$ cat config.mk
export PLATFORM = ihp-sg13g2
export DESIGN_NAME = interleaver_ctrl_flat
export DESIGN_NICKNAME = d
export VERILOG_FILES = /design/src/rtl/interleaver_pkg.sv /design/src/rtl/interleaver_ctrl_if.sv /design/src/rtl/ncbps_lut.sv /design/src/rtl/interleaver_ctrl.sv /design/src/flat_wrapper.sv
export SDC_FILE = /design/constraint.sdc
export NUM_CORES = 1
export LEC_CHECK = 0
export ABC_AREA = 0
export ABC_CLOCK_PERIOD_IN_PS = 3500
export BUFFER_PORTS_ARGS = -buffer_cell sg13g2_buf_2
export CAP_MARGIN = 30
export CORE_ASPECT_RATIO = 1.4
export CORE_MARGIN = 22
export CORE_UTILIZATION = 50
export CTS_BUF_LIST = sg13g2_buf_8
export DETAILED_ROUTE_END_ITERATION = 7
export GPL_ROUTABILITY_DRIVEN = 0
export GPL_TIMING_DRIVEN = 0
export PLACE_DENSITY_LB_ADDON = 0.2
export RECOVER_POWER = 100
export SYNTH_ARGS = -nofsm -noshare
export SYNTH_HDL_FRONTEND = slang
export SYNTH_SLANG_ARGS = --single-unit
export TNS_END_PERCENT = 50
$ cat constraint.sdc
create_clock -name Clk -period 3.5 [get_ports Clk]
set_input_delay 0.7 -clock Clk [delete_from_list [all_inputs] [get_ports Clk]]
set_output_delay 0.7 -clock Clk [all_outputs]
set_load 0.005 [all_outputs]
$ cat src/rtl/interleaver_pkg.sv
// Shared definitions for the 802.11a interleaver datapath: RATE codes,
// coded-bits-per-symbol values, sequencer state encoding and SIGNAL length.
package interleaver_pkg;

    typedef logic [3:0] rate_t;

    localparam rate_t RATE_6  = 4'b1101;
    localparam rate_t RATE_9  = 4'b1111;
    localparam rate_t RATE_12 = 4'b0101;
    localparam rate_t RATE_18 = 4'b0111;
    localparam rate_t RATE_24 = 4'b1001;
    localparam rate_t RATE_36 = 4'b1011;
    localparam rate_t RATE_48 = 4'b0001;
    localparam rate_t RATE_54 = 4'b0011;

    localparam logic [8:0] NCBPS_BPSK  = 9'd48;
    localparam logic [8:0] NCBPS_QPSK  = 9'd96;
    localparam logic [8:0] NCBPS_16QAM = 9'd192;
    localparam logic [8:0] NCBPS_64QAM = 9'd288;

    // The SIGNAL symbol is always one BPSK rate-1/2 symbol.
    localparam logic [8:0] SIG_LEN = 9'd48;

    typedef enum logic [2:0] {
        IDLE,
        SIG,
        DATA,
        DRAIN,
        DONE
    } state_t;

endpackage

$ cat src/rtl/interleaver_ctrl_if.sv
// Bit-stream handshake between encoder, sequencer and interleaver.
// master = the sequencer, slave = the encoder/interleaver side.
interface interleaver_ctrl_if #(
    parameter int NSYM_W = 12
) ();
    import interleaver_pkg::*;

    logic            In_Valid;
    logic            In_Ready;
    logic            Sym_First;
    logic [NSYM_W:0] Sym_Cnt;
    logic            Il_Valid;
    logic            Il_Start;
    rate_t           Il_Rate;

    modport master (
        input  In_Valid,
        input  Il_Valid,
        output In_Ready,
        output Sym_First,
        output Sym_Cnt,
        output Il_Start,
        output Il_Rate
    );

    modport slave (
        output In_Valid,
        output Il_Valid,
        input  In_Ready,
        input  Sym_First,
        input  Sym_Cnt,
        input  Il_Start,
        input  Il_Rate
    );

endinterface

$ cat src/rtl/ncbps_lut.sv
// RATE code to coded-bits-per-OFDM-symbol lookup. Codes with bit0 = 0 are
// not legal 802.11a rates and report valid = 0 with ncbps = 0.
module ncbps_lut
    import interleaver_pkg::*;
(
    input  rate_t      rate,
    output logic [8:0] ncbps,
    output logic       valid
);

    // Pure table decode; the modulation order is set by the RATE code.
    always_comb begin
        ncbps = '0;
        valid = 1'b0;
        case (rate)
            RATE_6,  RATE_9:  begin ncbps = NCBPS_BPSK;  valid = 1'b1; end
            RATE_12, RATE_18: begin ncbps = NCBPS_QPSK;  valid = 1'b1; end
            RATE_24, RATE_36: begin ncbps = NCBPS_16QAM; valid = 1'b1; end
            RATE_48, RATE_54: begin ncbps = NCBPS_64QAM; valid = 1'b1; end
            default:          begin ncbps = '0;          valid = 1'b0; end
        endcase
    end

endmodule

$ cat src/rtl/interleaver_ctrl.sv
// Frame sequencer for the 802.11a interleaver: runs the SIGNAL symbol at
// 6 Mbps, then Num_Symbols DATA symbols at the frame rate, then waits for
// every interleaved bit to come back out (or gives up after DRAIN_MAX idle
// cycles) before pulsing Done.
module interleaver_ctrl
    import interleaver_pkg::*;
#(
    parameter int NSYM_W    = 12,
    parameter int CNT_W     = 21,
    parameter int DRAIN_MAX = 1024
) (
    input  logic              Clk,
    input  logic              Reset,
    input  logic              Frame_Start,
    input  rate_t             Data_Rate,
    input  logic [NSYM_W-1:0] Num_Symbols,
    interleaver_ctrl_if.master bus,
    output logic              Busy,
    output logic              Done,
    output logic              Timeout,
    output logic              Rate_Err
);

    localparam int IDLE_W = $clog2(DRAIN_MAX);

    state_t            state;
    rate_t             rate_lat;
    rate_t             il_rate;
    logic [NSYM_W-1:0] nsym_lat;
    logic [8:0]        ncbps_lat;
    logic [CNT_W-1:0]  total;
    logic [CNT_W-1:0]  out_cnt;
    logic [CNT_W-1:0]  out_nxt;
    logic [8:0]        bit_cnt;
    logic [8:0]        sym_len;
    logic [NSYM_W:0]   sym_cnt;
    logic [IDLE_W-1:0] idle_cnt;
    logic              in_ready;
    logic              il_start;
    logic              xfer;
    logic              sym_end;
    logic [8:0]        lut_ncbps;
    logic              lut_valid;

    // Decode the requested rate directly so it can be checked and the
    // expected output total computed in the same cycle as Frame_Start.
    ncbps_lut u_lut (
        .rate  (Data_Rate),
        .ncbps (lut_ncbps),
        .valid (lut_valid)
    );

    assign xfer    = bus.In_Valid & in_ready;
    assign sym_len = (state == SIG) ? SIG_LEN : ncbps_lat;
    assign sym_end = xfer && (bit_cnt == sym_len - 9'd1);
    assign out_nxt = out_cnt + CNT_W'(bus.Il_Valid);

    assign bus.In_Ready  = in_ready;
    assign bus.Il_Start  = il_start;
    assign bus.Il_Rate   = il_rate;
    assign bus.Sym_Cnt   = sym_cnt;
    assign bus.Sym_First = in_ready & (bit_cnt == 9'd0);

    // Single sequencer: state, counters and every registered output.
    always_ff @(posedge Clk) begin
        if (Reset) begin
            state     <= IDLE;
            rate_lat  <= RATE_6;
            il_rate   <= RATE_6;
            nsym_lat  <= '0;
            ncbps_lat <= '0;
            total     <= '0;
            out_cnt   <= '0;
            bit_cnt   <= '0;
            sym_cnt   <= '0;
            idle_cnt  <= '0;
            in_ready  <= 1'b0;
            il_start  <= 1'b0;
            Busy      <= 1'b0;
            Done      <= 1'b0;
            Timeout   <= 1'b0;
            Rate_Err  <= 1'b0;
        end else begin
            Done     <= 1'b0;
            Timeout  <= 1'b0;
            Rate_Err <= 1'b0;

            if (state != IDLE) begin
                out_cnt <= out_nxt;
            end

            case (state)
                IDLE: begin
                    if (Frame_Start) begin
                        if (lut_valid) begin
                            state     <= SIG;
                            rate_lat  <= Data_Rate;
                            nsym_lat  <= Num_Symbols;
                            ncbps_lat <= lut_ncbps;
                            total     <= CNT_W'(SIG_LEN)
                                       + CNT_W'(Num_Symbols) * CNT_W'(lut_ncbps);
                            out_cnt   <= '0;
                            bit_cnt   <= '0;
                            sym_cnt   <= '0;
                            idle_cnt  <= '0;
                            il_rate   <= RATE_6;
                            in_ready  <= 1'b1;
                            il_start  <= 1'b1;
                            Busy      <= 1'b1;
                        end else begin
                            Rate_Err <= 1'b1;
                        end
                    end
                end

                SIG, DATA: begin
                    if (xfer) begin
                        if (sym_end) begin
                            bit_cnt <= '0;
                            sym_cnt <= sym_cnt + 1'b1;
                            if (state == SIG) begin
                                il_rate <= rate_lat;
                                if (nsym_lat != '0) begin
                                    state <= DATA;
                                end else begin
                                    state    <= DRAIN;
                                    in_ready <= 1'b0;
                                end
                            end else if (sym_cnt == {1'b0, nsym_lat}) begin
                                state    <= DRAIN;
                                in_ready <= 1'b0;
                            end
                        end else begin
                            bit_cnt <= bit_cnt + 9'd1;
                        end
                    end
                end

                DRAIN: begin
                    if (out_nxt == total) begin
                        state    <= DONE;
                        Done     <= 1'b1;
                        il_start <= 1'b0;
                    end else if (bus.Il_Valid) begin
                        idle_cnt <= '0;
                    end else if (idle_cnt == IDLE_W'(DRAIN_MAX - 1)) begin
                        state    <= DONE;
                        Done     <= 1'b1;
                        Timeout  <= 1'b1;
                        il_start <= 1'b0;
                    end else begin
                        idle_cnt <= idle_cnt + 1'b1;
                    end
                end

                DONE: begin
                    state    <= IDLE;
                    Busy     <= 1'b0;
                    il_rate  <= RATE_6;
                    idle_cnt <= '0;
                end

                default: begin
                    state <= IDLE;
                end
            endcase
        end
    end

endmodule

$ cat src/flat_wrapper.sv
// flat-port wrapper written by rule: the top's interface ports become plain ports
module interleaver_ctrl_flat import interleaver_pkg::*;
#(
    parameter int NSYM_W    = 12,
    parameter int CNT_W     = 21,
    parameter int DRAIN_MAX = 1024
)
  (Clk, Reset, Frame_Start, Data_Rate, Num_Symbols, Busy, Done, Timeout, Rate_Err, bus_In_Valid, bus_Il_Valid, bus_In_Ready, bus_Sym_First, bus_Sym_Cnt, bus_Il_Start, bus_Il_Rate);
  interleaver_ctrl_if #(.NSYM_W(NSYM_W)) bus_i ();
  input  logic Clk;
  input  logic Reset;
  input  logic Frame_Start;
  input  rate_t Data_Rate;
  input  logic [NSYM_W-1:0] Num_Symbols;
  output logic Busy;
  output logic Done;
  output logic Timeout;
  output logic Rate_Err;
  input wire logic [$bits(bus_i.In_Valid)-1:0] bus_In_Valid;
  input wire logic [$bits(bus_i.Il_Valid)-1:0] bus_Il_Valid;
  output wire logic [$bits(bus_i.In_Ready)-1:0] bus_In_Ready;
  output wire logic [$bits(bus_i.Sym_First)-1:0] bus_Sym_First;
  output wire logic [$bits(bus_i.Sym_Cnt)-1:0] bus_Sym_Cnt;
  output wire logic [$bits(bus_i.Il_Start)-1:0] bus_Il_Start;
  output wire logic [$bits(bus_i.Il_Rate)-1:0] bus_Il_Rate;
  assign bus_i.In_Valid = bus_In_Valid;
  assign bus_i.Il_Valid = bus_Il_Valid;
  assign bus_In_Ready = bus_i.In_Ready;
  assign bus_Sym_First = bus_i.Sym_First;
  assign bus_Sym_Cnt = bus_i.Sym_Cnt;
  assign bus_Il_Start = bus_i.Il_Start;
  assign bus_Il_Rate = bus_i.Il_Rate;
  interleaver_ctrl #(.NSYM_W(NSYM_W), .CNT_W(CNT_W), .DRAIN_MAX(DRAIN_MAX)) u_core (.Clk(Clk), .Reset(Reset), .Frame_Start(Frame_Start), .Data_Rate(Data_Rate), .Num_Symbols(Num_Symbols), .bus(bus_i), .Busy(Busy), .Done(Done), .Timeout(Timeout), .Rate_Err(Rate_Err));
endmodule
* After elaboration in Yosys (flattened, before gate mapping)
Memories as Yosys holds them, arrays and structs flattened.
Cells that the tools add are included.
** Storage, ports and cells
- Register bits after elaboration :: 112
- Latch bits :: 0
- RAM bits :: 0
- ROM bits :: 96
- Logic and storage cells :: 126
- Memories :: 1
** Operators by class
- Add/sub/neg operators :: 6
- Multiply operators :: 1
- Divide/modulo/power cells :: 0
- Order comparisons :: 0
- Eq/ne operators :: 19
- Shift-type cells :: 0
- Multiplexer cells :: 55
- Bitwise operators :: 5
- Reduce and logical (&&, ||, !) cells :: 23
** Memories
- (name not given) :: depth 16, width 6, read ports 1, clocked after memory_dff 0, wr ports 0, RTL line ncbps_lut.sv:15 : case (rate)
** Operator list (number)
- 2-to-1 mux 21 bit :: 4
- 2-to-1 mux 13 bit :: 4
- 2-to-1 mux 10 bit :: 5
- 2-to-1 mux 9 bit :: 5
- case mux 10 bit (3 select lines) :: 1
- 2-to-1 mux 3 bit :: 9
- case mux 13 bit (2 select lines) :: 1
- adder 21 x 1 -> 21 bit :: 1
- adder 6 x 21 -> 21 bit, first input constant :: 1
- equality test 21 bit :: 1
- multiplier 12 x 9 -> 21 bit :: 1
- 2-to-1 mux 4 bit :: 5
- case mux 9 bit (2 select lines) :: 1
- 2-to-1 mux 1 bit :: 15
- AND reduction 5 bit :: 3
- AND reduction 7 bit :: 2
- adder 13 x 1 -> 13 bit, second input constant :: 1
- equality test 13 x 12 -> 1 bit :: 1
- case mux 4 bit (3 select lines) :: 1
- nonzero test 12 bit :: 1
- adder 10 x 1 -> 10 bit, second input constant :: 1
- equality test 10 bit, second input constant :: 1
- adder 9 x 1 -> 9 bit, second input constant :: 1
- equality test 9 bit :: 1
- other kinds (23) :: 42

* Depth between registers and ports, before layout
Gate-level depths: netlist of the first run.
- Depth in word-level cells :: 8
- Depth in mapped cells :: 18
- Mapped depth without buffers :: 12

* Cells and area by module
From an unflattened synthesis of the first run, not the netlist that was laid out.
** Unflattened totals
- Cells, all modules :: 1674
- Area total of the unflattened synthesis :: 21027.5 sq um
** By module, submodules not included
- interleaver_ctrl :: times used 1, cells each 1659, area each 20905.9 sq um, sequential area each 5486.7 sq um
- ncbps_lut :: times used 1, cells each 15, area each 121.6 sq um, sequential area each 0.0 sq um

* Worst setup path after synthesis of the first run
Ideal clock, no wire load.
- Path kind :: in2reg
- Start point :: input port bus_Il_Valid
- End point :: register u_core.idle_cnt[5]
- Library setup time :: 0.129 ns
- Arrival time :: 2.636 ns
- Data required time :: 3.371 ns
- Setup slack :: 0.735 ns
- Stages on the path :: 17
- Buffers on the path :: 5
- Cells stage by stage :: buf_8 nand3_1 buf_4 nor4_2 and4_1 and4_1 buf_1 xnor2_1 nor4_1 and4_1 and3_2 buf_8 nor2_2 a221oi_1 buf_4 o21ai_1 o21ai_1
** On the way
- Word-level cells in the longest chain between the ends :: 4
- Elaborated cells on any way between the ends :: 8
- Those cells by class :: 1 x add/sub; 3 x eq/ne; 3 x mux; 1 x reduce/logical
** RTL lines
- start, declared :: RTL line flat_wrapper.sv:20 : input wire logic [$bits(bus_i.Il_Valid)-1:0] bus_Il_Valid;
- adder 21 x 1 -> 21 bit :: RTL line interleaver_ctrl.sv:56 : assign out_nxt = out_cnt + CNT_W'(bus.Il_Valid);
- equality test 21 bit :: RTL line interleaver_ctrl.sv:140 : if (out_nxt == total) begin
- inequality test 2 bit (no source line)
- AND reduction 5 bit (no source line)
- end signal, assigned :: RTL line interleaver_ctrl.sv:152 : idle_cnt <= idle_cnt + 1'b1;
- end, declared :: RTL line interleaver_ctrl.sv:37 : logic [IDLE_W-1:0] idle_cnt;
Several ways; a longest one is shown, not always the timed one. The select of a mux whose other input is x is not followed.
A chain may end at the register's enable or synchronous reset.

* Worst setup path after layout of the first run
- Start point :: input port bus_Il_Valid
- End point :: register u_core.idle_cnt[2]
The elaborated chain is that of the path after synthesis.

==> out/results.ini, run 1 <==
[yosys]
synth_area_leaders = dfrbpq_1 (34%), o21ai_1 (6.8%), a21oi_1 (6.1%)
netlist_area_um2 = 14990
synth_seq_cells = 104
synth_flop_cell = dfrbpq_1
netlist-cell-type-count = 36
ys_warn_count = 1
ys_seq_area_share_pct = 33.98
yosys.area.top_type = dfrbpq_1
synth_top_area_share_pct = 33.98
syn_avg_cell_area_um2 = 13.41
postSynthCellCount = 1118

[layout]
final_area_um2 = 16810
nNetsFinal = 1352
n_antenna_cell = 0
fill_cells = 1782
ff_latch_area_um2 = 5095
area_growth_pct = 12.08
drive_above_1_share_pct = 4.712
stdcell_count = 1337
multi_input_area_um2 = 8733

[placed_design]
io_buffers = 36
hpwl_um = 25750
place_area_um2 = 16470
dp_cells = 1312

[setup_path]
crit_path_max_fanout = 8
crit_required_ns = 3.61
start_kind = primary input
setup.worst_path.end_class = flip-flop
worstSetupPathType = in -> reg
worstPathArrival_ns = 3.34

[sta]
maxSlewHeadroom_pct = 78.26
finalSetupViolCount = 0
drv_slew = 0
period_share_pct = 92.42
fanout_violations = 1
fin_setup_tns_ns = 0
tightest_slew_ns = 0.5451
finalHoldViolCount = 0
skew_ns = 0.004017
max_freq_ghz = 0.3091
layout_min_cycle_time_ns = 3.235
grt_setup_unrepaired = no

[clock_tree]
cts.sinks = 104
cts_buffer_depth = 2
cts_tree = built
clkLatencyLatePin_ns = 0.23
numCtsBuffers = 17
cts_root_buffer = buf_8
clk_pin_slew_ns = 0.03
cts_resized = 0
postCtsSetupRepairBufs = 0
postCtsHoldBufs = 0
htree_levels = 4

[pwr]
finalPower_mw = 3.434
pwr-share-comb_pct = 30.3
p_leak_nw = 857.4
switching_power_mw = 1.004
p_int_mw = 2.429
switching_share_pct = 29.24
power_density_nw_per_um2 = 204.4
max-vdd-ir-drop_uv = 3051
pwr-share-clk_pct = 19.3
p_seq_share_pct = 50.5

[grt]
grt_max_degree = 17
antenna_found_initial = 0
overflow = 0
grt_pass1_vias = 7920
grt_pass1_wl_um = 50650
grt_usage_pct = 9.205

[floorplanning]
num_tap_cells = 0
dieHeight_um = 248.9
io_pins = 45
die_w_um = 190.4
start_util_pct = 50.34
fp-row-count = 54
dieArea_um2 = 47380
core_area_um2 = 29790

[route]
wl_per_cell_um = 23.87
dr_total_vias = 8373
drc = 0
drt_wl_total_um = 31920
firstDrtPassIters = 5
drt_iter0_markers = 594
final_antenna_net_count = 0
via_per_inst = 6.263

[run]
maxCapViolCount = 0

[worst_hold_path]
hold_path_class = reg -> reg

[status]
status = finished with violations
violations = fanout limit

==> registers in the layout, summed over array words and instances, names as in the netlist, 3 cells and up <==
name                cells
u_core.bus.Sym_Cnt     13
u_core.state            3
u_core.nsym_lat        12
u_core.bus.Il_Rate      4
u_core.bit_cnt          9
u_core.rate_lat         4
u_core.out_cnt         21
u_core.total           17
u_core.idle_cnt        10
u_core.ncbps_lat        5
==> per-layer routing <==
layer / up-vias / wire length (um) / GRT usage, %
Metal2: 3757 / 17250 / 25.30
Metal1: 4285 / - / -
Metal5: - / 48 / 0
Metal4: 9 / 2227 / 0.4560
Metal3: 322 / 12390 / 12.60
==> worst paths after layout <==
check	from	cells past startpoint	slack [ns]	end
worst max-delay path	bus_Il_Valid	18	0.27	u_core.idle_cnt[2]
worst min-delay path	u_core.total[20]	2	0.29	u_core.total[20]
worst max register to register	u_core.out_cnt[0]	17	0.72	u_core.idle_cnt[2]
worst min register to register	u_core.total[20]	2	0.29	u_core.total[20]
==> cell type report <==
class,instances,area share [%]
clock inverters,8,0.2591
repair buffers,91,4.049
inverters,29,0.9393
flip-flops and latches,104,30.32
clock buffers,17,2.386
multi-input cells,876,51.96
plain buffers,108,5.593
tie cells,104,4.491
==> cell usage in the layout (no fill, tap or decap), drive strengths merged <==
cell and count:
xnor2 49, a221oi 21, and2 45, nand2b 31, nor4 14, tiehi 104
nor3 36, nor2 102, nand3b 27, a22oi 37, o21ai 113, and3 17
nand4 19, or3 8, xor2 37, or2 8, and4 9, buf 216
inv 37, nor2b 36, a21o 28, a21oi 101, nand2 94, mux2 4
dfrbpq 104, nand3 40
==> Yosys cell counts (27+ instances only) <==
cell and instances:
nor2b_1 36, xnor2_1 49, buf_1 77, and2_1 45
nor2_1 100, a21oi_1 100, xor2_1 37, o21ai_1 113
nor3_1 31, inv_1 29, nand3_1 40, nand2b_1 30
dfrbpq_1 104, nand3b_1 27, a22oi_1 37, nand2_1 93
a21o_1 28
==> metrics by stage <==
step,hold WS (ns),setup WS [ns],util (%)
final,0.2939,0.2653,56.42
after global routing,0.3095,0.06198,56.42
after CTS,0.2960,0.3414,56.78
after detailed placement,0.2864,0.08029,55.29
after global placement,0.2761,0.3193,53.95
after floorplan,0.2638,0.7355,-
==> worst max-delay path, cell delays in order <==
cell      delay, ns
buf_8          0.05
buf_1          0.17
nand3_1        0.10
buf_1          0.13
nor4_2         0.30
and4_1         0.27
and4_1         0.17
buf_1          0.11
xnor2_1        0.11
nor4_1         0.25
and4_1         0.20
and3_2         0.17
buf_8          0.09
nor2_2         0.06
a221oi_1       0.17
buf_4          0.16
o21ai_1        0.08
o21ai_1        0.04
==> kinds of logic after synthesis <==
group | share of synthesized area (%)
DFF | 33.98
xor gates and xnor gates | 8.326
and+or+nand+nor | 29.52
buffers and inverters | 7.576
AOI/OAI and AO/OA | 20.07
other | 0.04841
muxes | 0.4841
==> power by group through the flow <==
stage	logic [mW]	clock network, mW	registers (mW)
after floorplan	0.718	0	1.74
after global placement	0.952	0	1.75
after detailed placement	1.03	0	1.75
after CTS	1.04	0.681	1.73
after global routing	1.15	0.726	1.74
final	1.04	0.662	1.73
(Power assumes the default switching activity.)
==> run 2, diff against run 1 <==
--- a/config.mk
+++ b/config.mk
@@ -6,7 +6,7 @@
 export NUM_CORES = 1
 export LEC_CHECK = 0
 export ABC_AREA = 0
-export ABC_CLOCK_PERIOD_IN_PS = 3500
+export ABC_CLOCK_PERIOD_IN_PS = 3200
 export BUFFER_PORTS_ARGS = -buffer_cell sg13g2_buf_2
 export CAP_MARGIN = 30
 export CORE_ASPECT_RATIO = 1.4
@@ -20,5 +20,6 @@
 export RECOVER_POWER = 100
 export SYNTH_ARGS = -nofsm -noshare
 export SYNTH_HDL_FRONTEND = slang
+export SYNTH_HIERARCHICAL = 1
 export SYNTH_SLANG_ARGS = --single-unit
 export TNS_END_PERCENT = 50
==> constraint.sdc (replaced) <==
create_clock -name Clk -period 3.2 [get_ports Clk]
set_input_delay 0.64 -clock Clk [delete_from_list [all_inputs] [get_ports Clk]]
set_output_delay 0.64 -clock Clk [all_outputs]
set_load 0.005 [all_outputs]
==> out/results.ini, run 2 <==
[layout]
drive_above_1_share_pct = 9.625
nNetsFinal = 2049
layout_commonest_cell = buf_1
fin_util_pct = 59.74
final_area_um2 = 24970
fill_cells = 2377
n_antenna_cell = 0
area_growth_pct = 18.76
final_cell_mix = buf_1 (307), nand2_1 (238), xnor2_1 (158)

[yosys]
yosys.area.top_type = dfrbpq_1
ys_warn_count = 5
netlist-cell-type-count = 38
synth_area_leaders = dfrbpq_1 (26%), xnor2_1 (11%), nand2_1 (8.8%)
synth_most_common_cell = nand2_1
synth_flop_cell = dfrbpq_1
ys_seq_area_share_pct = 26.09
synth_top_area_share_pct = 26.09
synthTopCellsByCount = nand2_1 (255), xnor2_1 (158), a21oi_1 (141), buf_1 (130), o21ai_1 (130)
synth_seq_cells = 112
postSynthCellCount = 1674
netlist_area_um2 = 21030
syn_avg_cell_area_um2 = 12.56

[grt]
grt_pass1_vias = 11360
grt_usage_pct = 10.16
antenna_found_initial = 0
grt_max_degree = 17
grt_pass1_wl_um = 74120
overflow = 0

[sta]
worst_slack_ns = -0.2194
finalSetupViolCount = 22
drv_slew = 0
tightest_slew_ns = 0.2927
max_freq_ghz = 0.2925
skew_ns = 0.007362
finalHoldViolCount = 0
maxSlewHeadroom_pct = 88.33
layout_min_cycle_time_ns = 3.419
fanout_violations = 1
period_share_pct = 106.9
grt_setup_unrepaired = yes

[clock_tree]
clk_pin_slew_ns = 0.03
htree_levels = 4
cts_buffer_depth = 2
numCtsBuffers = 17
clkLatencyLatePin_ns = 0.24
postCtsHoldBufs = 0
cts_tree = built
cts_root_buffer = buf_8
cts.sinks = 112

[worst_hold_path]
whs_path_depth = 2
min_from = u_core/idle_cnt[3]
min_to = u_core/idle_cnt[3]
hold_path_class = reg -> reg

[setup_path]
crit_required_ns = 3.32
start_kind = primary input
r2r-start = u_core/out_cnt[2]
setup.worst_path.end_class = flip-flop
ff2ff_path_depth = 24
crit_path_max_fanout = 5
rrSetupSlack_ns = 0.04
reg2reg_to = u_core/idle_cnt[0]
worstPathArrival_ns = 3.54
worstSetupPathType = in -> reg

[placed_design]
place_ws_ns = -1.226
io_buffers = 30
hpwl_um = 37460
place_area_um2 = 22630

[route]
wl_per_cell_um = 23.63
drt_iter0_markers = 870
drc = 0
final_antenna_net_count = 0
drt_wl_total_um = 47870
via_per_inst = 6.050
dr_total_vias = 12260
firstDrtPassIters = 5

[floorplanning]
fp-row-count = 64
dieHeight_um = 286.7
io_pins = 45
die_w_um = 217.3
num_tap_cells = 0
core_area_um2 = 41800
dieArea_um2 = 62300
start_util_pct = 50.30

[status]
status = finished with violations
violations = fanout limit, setup timing

[pwr]
max-vdd-ir-drop_uv = 7892
power_density_nw_per_um2 = 209.0
p_leak_nw = 1179

[run]
maxCapViolCount = 0

run 2: cell types whose count changed after synthesis, moves of 10 or more:
| cell | before | now |
|---|---|---|
| nand2_1 | 93 | 255 |
| xnor2_1 | 49 | 158 |
| buf_1 | 77 | 130 |
| a21oi_1 | 100 | 141 |
| xor2_1 | 37 | 62 |
| nor2_1 | 100 | 124 |
| or2_1 | 8 | 31 |
| nand4_1 | 19 | 39 |
| o21ai_1 | 113 | 130 |
| buf_4 | 4 | 19 |
| nor3_1 | 31 | 46 |
| nor2b_1 | 36 | 24 |
| buf_2 | 19 | 29 |
| inv_1 | 29 | 39 |
run 2: metal layers:
metal	vias to the layer above	wire length, um	track usage [%]
Metal1	6260	-	-
Metal5	-	53	0
Metal2	5491	26410	28.97
Metal3	500	17510	13.03
Metal4	6	3892	0.7704
run 2: cell type report:
type / count / area (um2) / area share (%)
clock buffers: 17 / 401.0 / 1.606
multi-input cells: 1320 / 13470 / 53.94
plain buffers: 190 / 2212 / 8.856
repair buffers: 230 / 2304 / 9.227
flip-flops and latches: 112 / 5487 / 21.97
tie cells: 116 / 841.9 / 3.371
inverters: 41 / 257.6 / 1.032
run 2: worst max-delay path by stage:
stage                        start          endpoint  slack, ns
finish                Data_Rate[3]  u_core/total[17]      -0.22
global route        Num_Symbols[1]  u_core/total[17]      -0.39
CTS                   Data_Rate[3]  u_core/total[17]      -0.11
detailed placement    Data_Rate[0]  u_core/total[17]      -1.23
global placement      Data_Rate[0]  u_core/total[17]      -0.75
floorplan             Data_Rate[2]  u_core/total[19]      -0.01
run 2: timing repair:
action                     4_1_cts  5_1_grt
pin swaps                       64       58
resized for setup              122       39
setup endpoints to repair       23       33
setup buffers                   94       46
run 2: worst max-delay path, cell delays in order:
cell and delay (ns):
buf_16 0.06, inv_8 0.02, nor3_2 0.08, buf_2 0.09
buf_8 0.08, buf_16 0.07, buf_16 0.06, buf_16 0.06
nand4_1 0.11, o21ai_1 0.12, xnor2_1 0.14, xnor2_1 0.20
mux2_2 0.25, nor2_2 0.09, xor2_1 0.20, xnor2_1 0.23
nand3_1 0.19, nor4_2 0.18, a22oi_1 0.13, a21o_1 0.17
xnor2_1 0.16, o21ai_1 0.11, and2_1 0.10
run 2: logic make-up (layout without fill, tap and decap cells):
family                    Yosys count  count (layout)  share of synthesized area, %
other                               2             116                       0.06903
buffers and inverters             240             478                         10.90
DFF                               112             112                         26.09
muxes                               9               9                        0.8025
and+or+nand+nor                   732             732                         30.13
xor gates and xnor gates          220             220                         15.19
AOI/OAI and AO/OA                 359             359                         16.82
run 2: where the power goes:
part           switching [mW]  internal, mW
registers              0.0564          2.03
clock network           0.334         0.388
logic                    1.39          1.02
run 2: per-stage QoR:
stage / hold WS (ns) / setup TNS, ns / cells / power [mW]
2_1_floorplan: 0.2777 / -0.01388 / 1788 / 3.628
3_3_place_gp: 0.2912 / -8.502 / 1818 / 4.035
3_5_place_dp: 0.3071 / -17.39 / 1884 / 4.140
4_1_cts: 0.3165 / -0.3489 / 1990 / 5.072
5_1_grt: 0.3293 / -6.781 / 2026 / 5.524
6_report: 0.3133 / -2.583 / 2026 / 5.218
==> run 3, diff against run 2 <==
--- a/config.mk
+++ b/config.mk
@@ -18,6 +18,7 @@
 export GPL_TIMING_DRIVEN = 0
 export PLACE_DENSITY_LB_ADDON = 0.2
 export RECOVER_POWER = 100
+export SETUP_SLACK_MARGIN = 0.02
 export SYNTH_ARGS = -nofsm -noshare
 export SYNTH_HDL_FRONTEND = slang
 export SYNTH_HIERARCHICAL = 1
==> out/results.ini, run 3 (synthesis results as in run 2) <==
[status]
status = finished with violations
violations = fanout limit, setup timing

[sta]
skew_ns = 0.004906
fin_setup_tns_ns = -1.714
finalHoldViolCount = 0
maxSlewHeadroom_pct = 86.90
max_freq_ghz = 0.2903
grt_setup_unrepaired = yes
hold_slack_ns = 0.3111
finalSetupViolCount = 11
drv_slew = 0
period_share_pct = 107.7
worst_slack_ns = -0.2453
fanout_violations = 1
layout_min_cycle_time_ns = 3.445
tightest_slew_ns = 0.3285

[layout]
final_area_um2 = 25080
n_antenna_cell = 0
area_growth_pct = 19.28
fill_cells = 2347
final_cell_mix = buf_1 (305), nand2_1 (238), xnor2_1 (158)
nNetsFinal = 2057
layout_commonest_cell = buf_1
drive_above_1_share_pct = 9.980
stdcell_count = 2034

[setup_path]
r2r-start = u_core/out_cnt[2]
crit_path_max_fanout = 8
cp_top_family = compound AO/OA/AOI/OAI gates
worstSetupPathType = in -> reg
start_kind = primary input
cp-startpoint = Num_Symbols[2]
rrSetupSlack_ns = 0.28
ff2ff_path_depth = 24
path_buf_inv = 8
critPathSlowestCell = a221oi_1
crit_path_frequent_cell = buf_16
crit_required_ns = 3.32
setup.worst_path.end_class = flip-flop
reg2reg_to = u_core/idle_cnt[2]
worstPathArrival_ns = 3.57
path_cells = buf_16, buf_16, buf_16, buf_16, buf_16, buf_16, xor2_1, a221oi_1, xnor2_1, xor2_1, xnor2_1, nand3_1, buf_1, a21oi_2, o21ai_1, buf_1, o21ai_1, a21oi_2, o21ai_1, a22oi_1, a21o_1, xnor2_1, o21ai_1, and2_1
cpPeakStageDelay_ns = 0.23

[floorplanning]
core_area_um2 = 41800
fp-row-count = 64
die_w_um = 217.3
dieArea_um2 = 62300
dieHeight_um = 286.7
io_pins = 45
num_tap_cells = 0
start_util_pct = 50.30

[placed_design]
io_buffers = 30
place_area_um2 = 22660
place_ws_ns = -1.157
hpwl_um = 37920
dp_cells = 1884

[grt]
antenna_found_initial = 0
grt_pass1_wl_um = 75050
grt_pass1_vias = 11450
overflow = 0
grt_usage_pct = 10.27
grt_max_degree = 17

[route]
drt_wl_total_um = 49070
final_antenna_net_count = 0
drc = 0
via_per_inst = 6.158
firstDrtPassIters = 5
wl_per_cell_um = 24.13
drt_iter0_markers = 873
dr_total_vias = 12530

[clock_tree]
cts_root_buffer = buf_8
cts.sinks = 112
clkLatencyLatePin_ns = 0.24
cts_buffer_depth = 2
numCtsBuffers = 17
cts_tree = built
htree_levels = 4
clk_pin_slew_ns = 0.03

[worst_hold_path]
min_from = u_core/idle_cnt[9]
whs_path_depth = 2
hold_path_class = reg -> reg
min_to = u_core/idle_cnt[9]

[pwr]
p_leak_nw = 1177
power_density_nw_per_um2 = 210.4
max-vdd-ir-drop_uv = 8756

[run]
maxCapViolCount = 0

[run 3: worst register-to-register path: stages (launching register included)]
cell and delay, ns:
dfrbpq_1 0.18, buf_2 0.10, nand4_1 0.12, buf_1 0.11, nor3_1 0.14, buf_8 0.12, buf_8 0.07, and4_1 0.17
and3_1 0.15, and3_1 0.15, and4_1 0.19, and2_1 0.15, xor2_1 0.09, a21oi_1 0.07, nand2b_1 0.09, a21oi_2 0.07
nand2b_1 0.12, inv_2 0.04, a22oi_1 0.09, buf_2 0.12, buf_1 0.08, nor2_2 0.08, buf_8 0.10, nand4_1 0.11
a21oi_1 0.09
[run 3: timing repair]
action,CTS,global route
setup buffers,102,46
pin swaps,68,83
hold buffers,0,0
gates resized for setup,114,61
endpoints found under the setup margin,25,32
[run 3: metal layers]
layer   GRT usage (%)  wire length (um)
Metal3          13.05             17650
Metal2          29.44             27150
Metal5              0                25
Metal4         0.7849              4247
[run 3: worst max-delay path by stage]
stage                            end  slack, ns  cells after the start
global placement    u_core/total[17]      -0.70                     24
CTS                 u_core/total[17]      -0.11                     25
floorplan           u_core/total[17]       0.02                     23
finish              u_core/total[17]      -0.25                     24
global route        u_core/total[17]      -0.34                     25
detailed placement  u_core/total[17]      -1.16                     26
[run 3: layout make-up]
cell class | instances | area, um2 | share of cell area [%]
Multi-Input combinational cell | 1320 | 13470 | 53.69
Sequential cell | 112 | 5487 | 21.87
Timing Repair Buffer | 238 | 2400 | 9.570
Buffer | 190 | 2224 | 8.868
Tie cell | 116 | 841.9 | 3.356
Clock buffer | 17 | 401.0 | 1.599
Inverter | 41 | 263.1 | 1.049
[run 3: through the flow]
step           total power, mW  utilization [%]
2_1_floorplan            3.628                -
3_3_place_gp             4.035            53.06
3_5_place_dp             4.154            54.21
4_1_cts                  5.092            58.87
5_1_grt                  5.570            60.00
6_report                 5.277            60.00
[run 3: power breakdown]
part	total (mW)	internal [mW]	switching, mW
logic	2.47	1.04	1.43
registers	2.09	2.03	0.0568
clock network	0.720	0.388	0.331
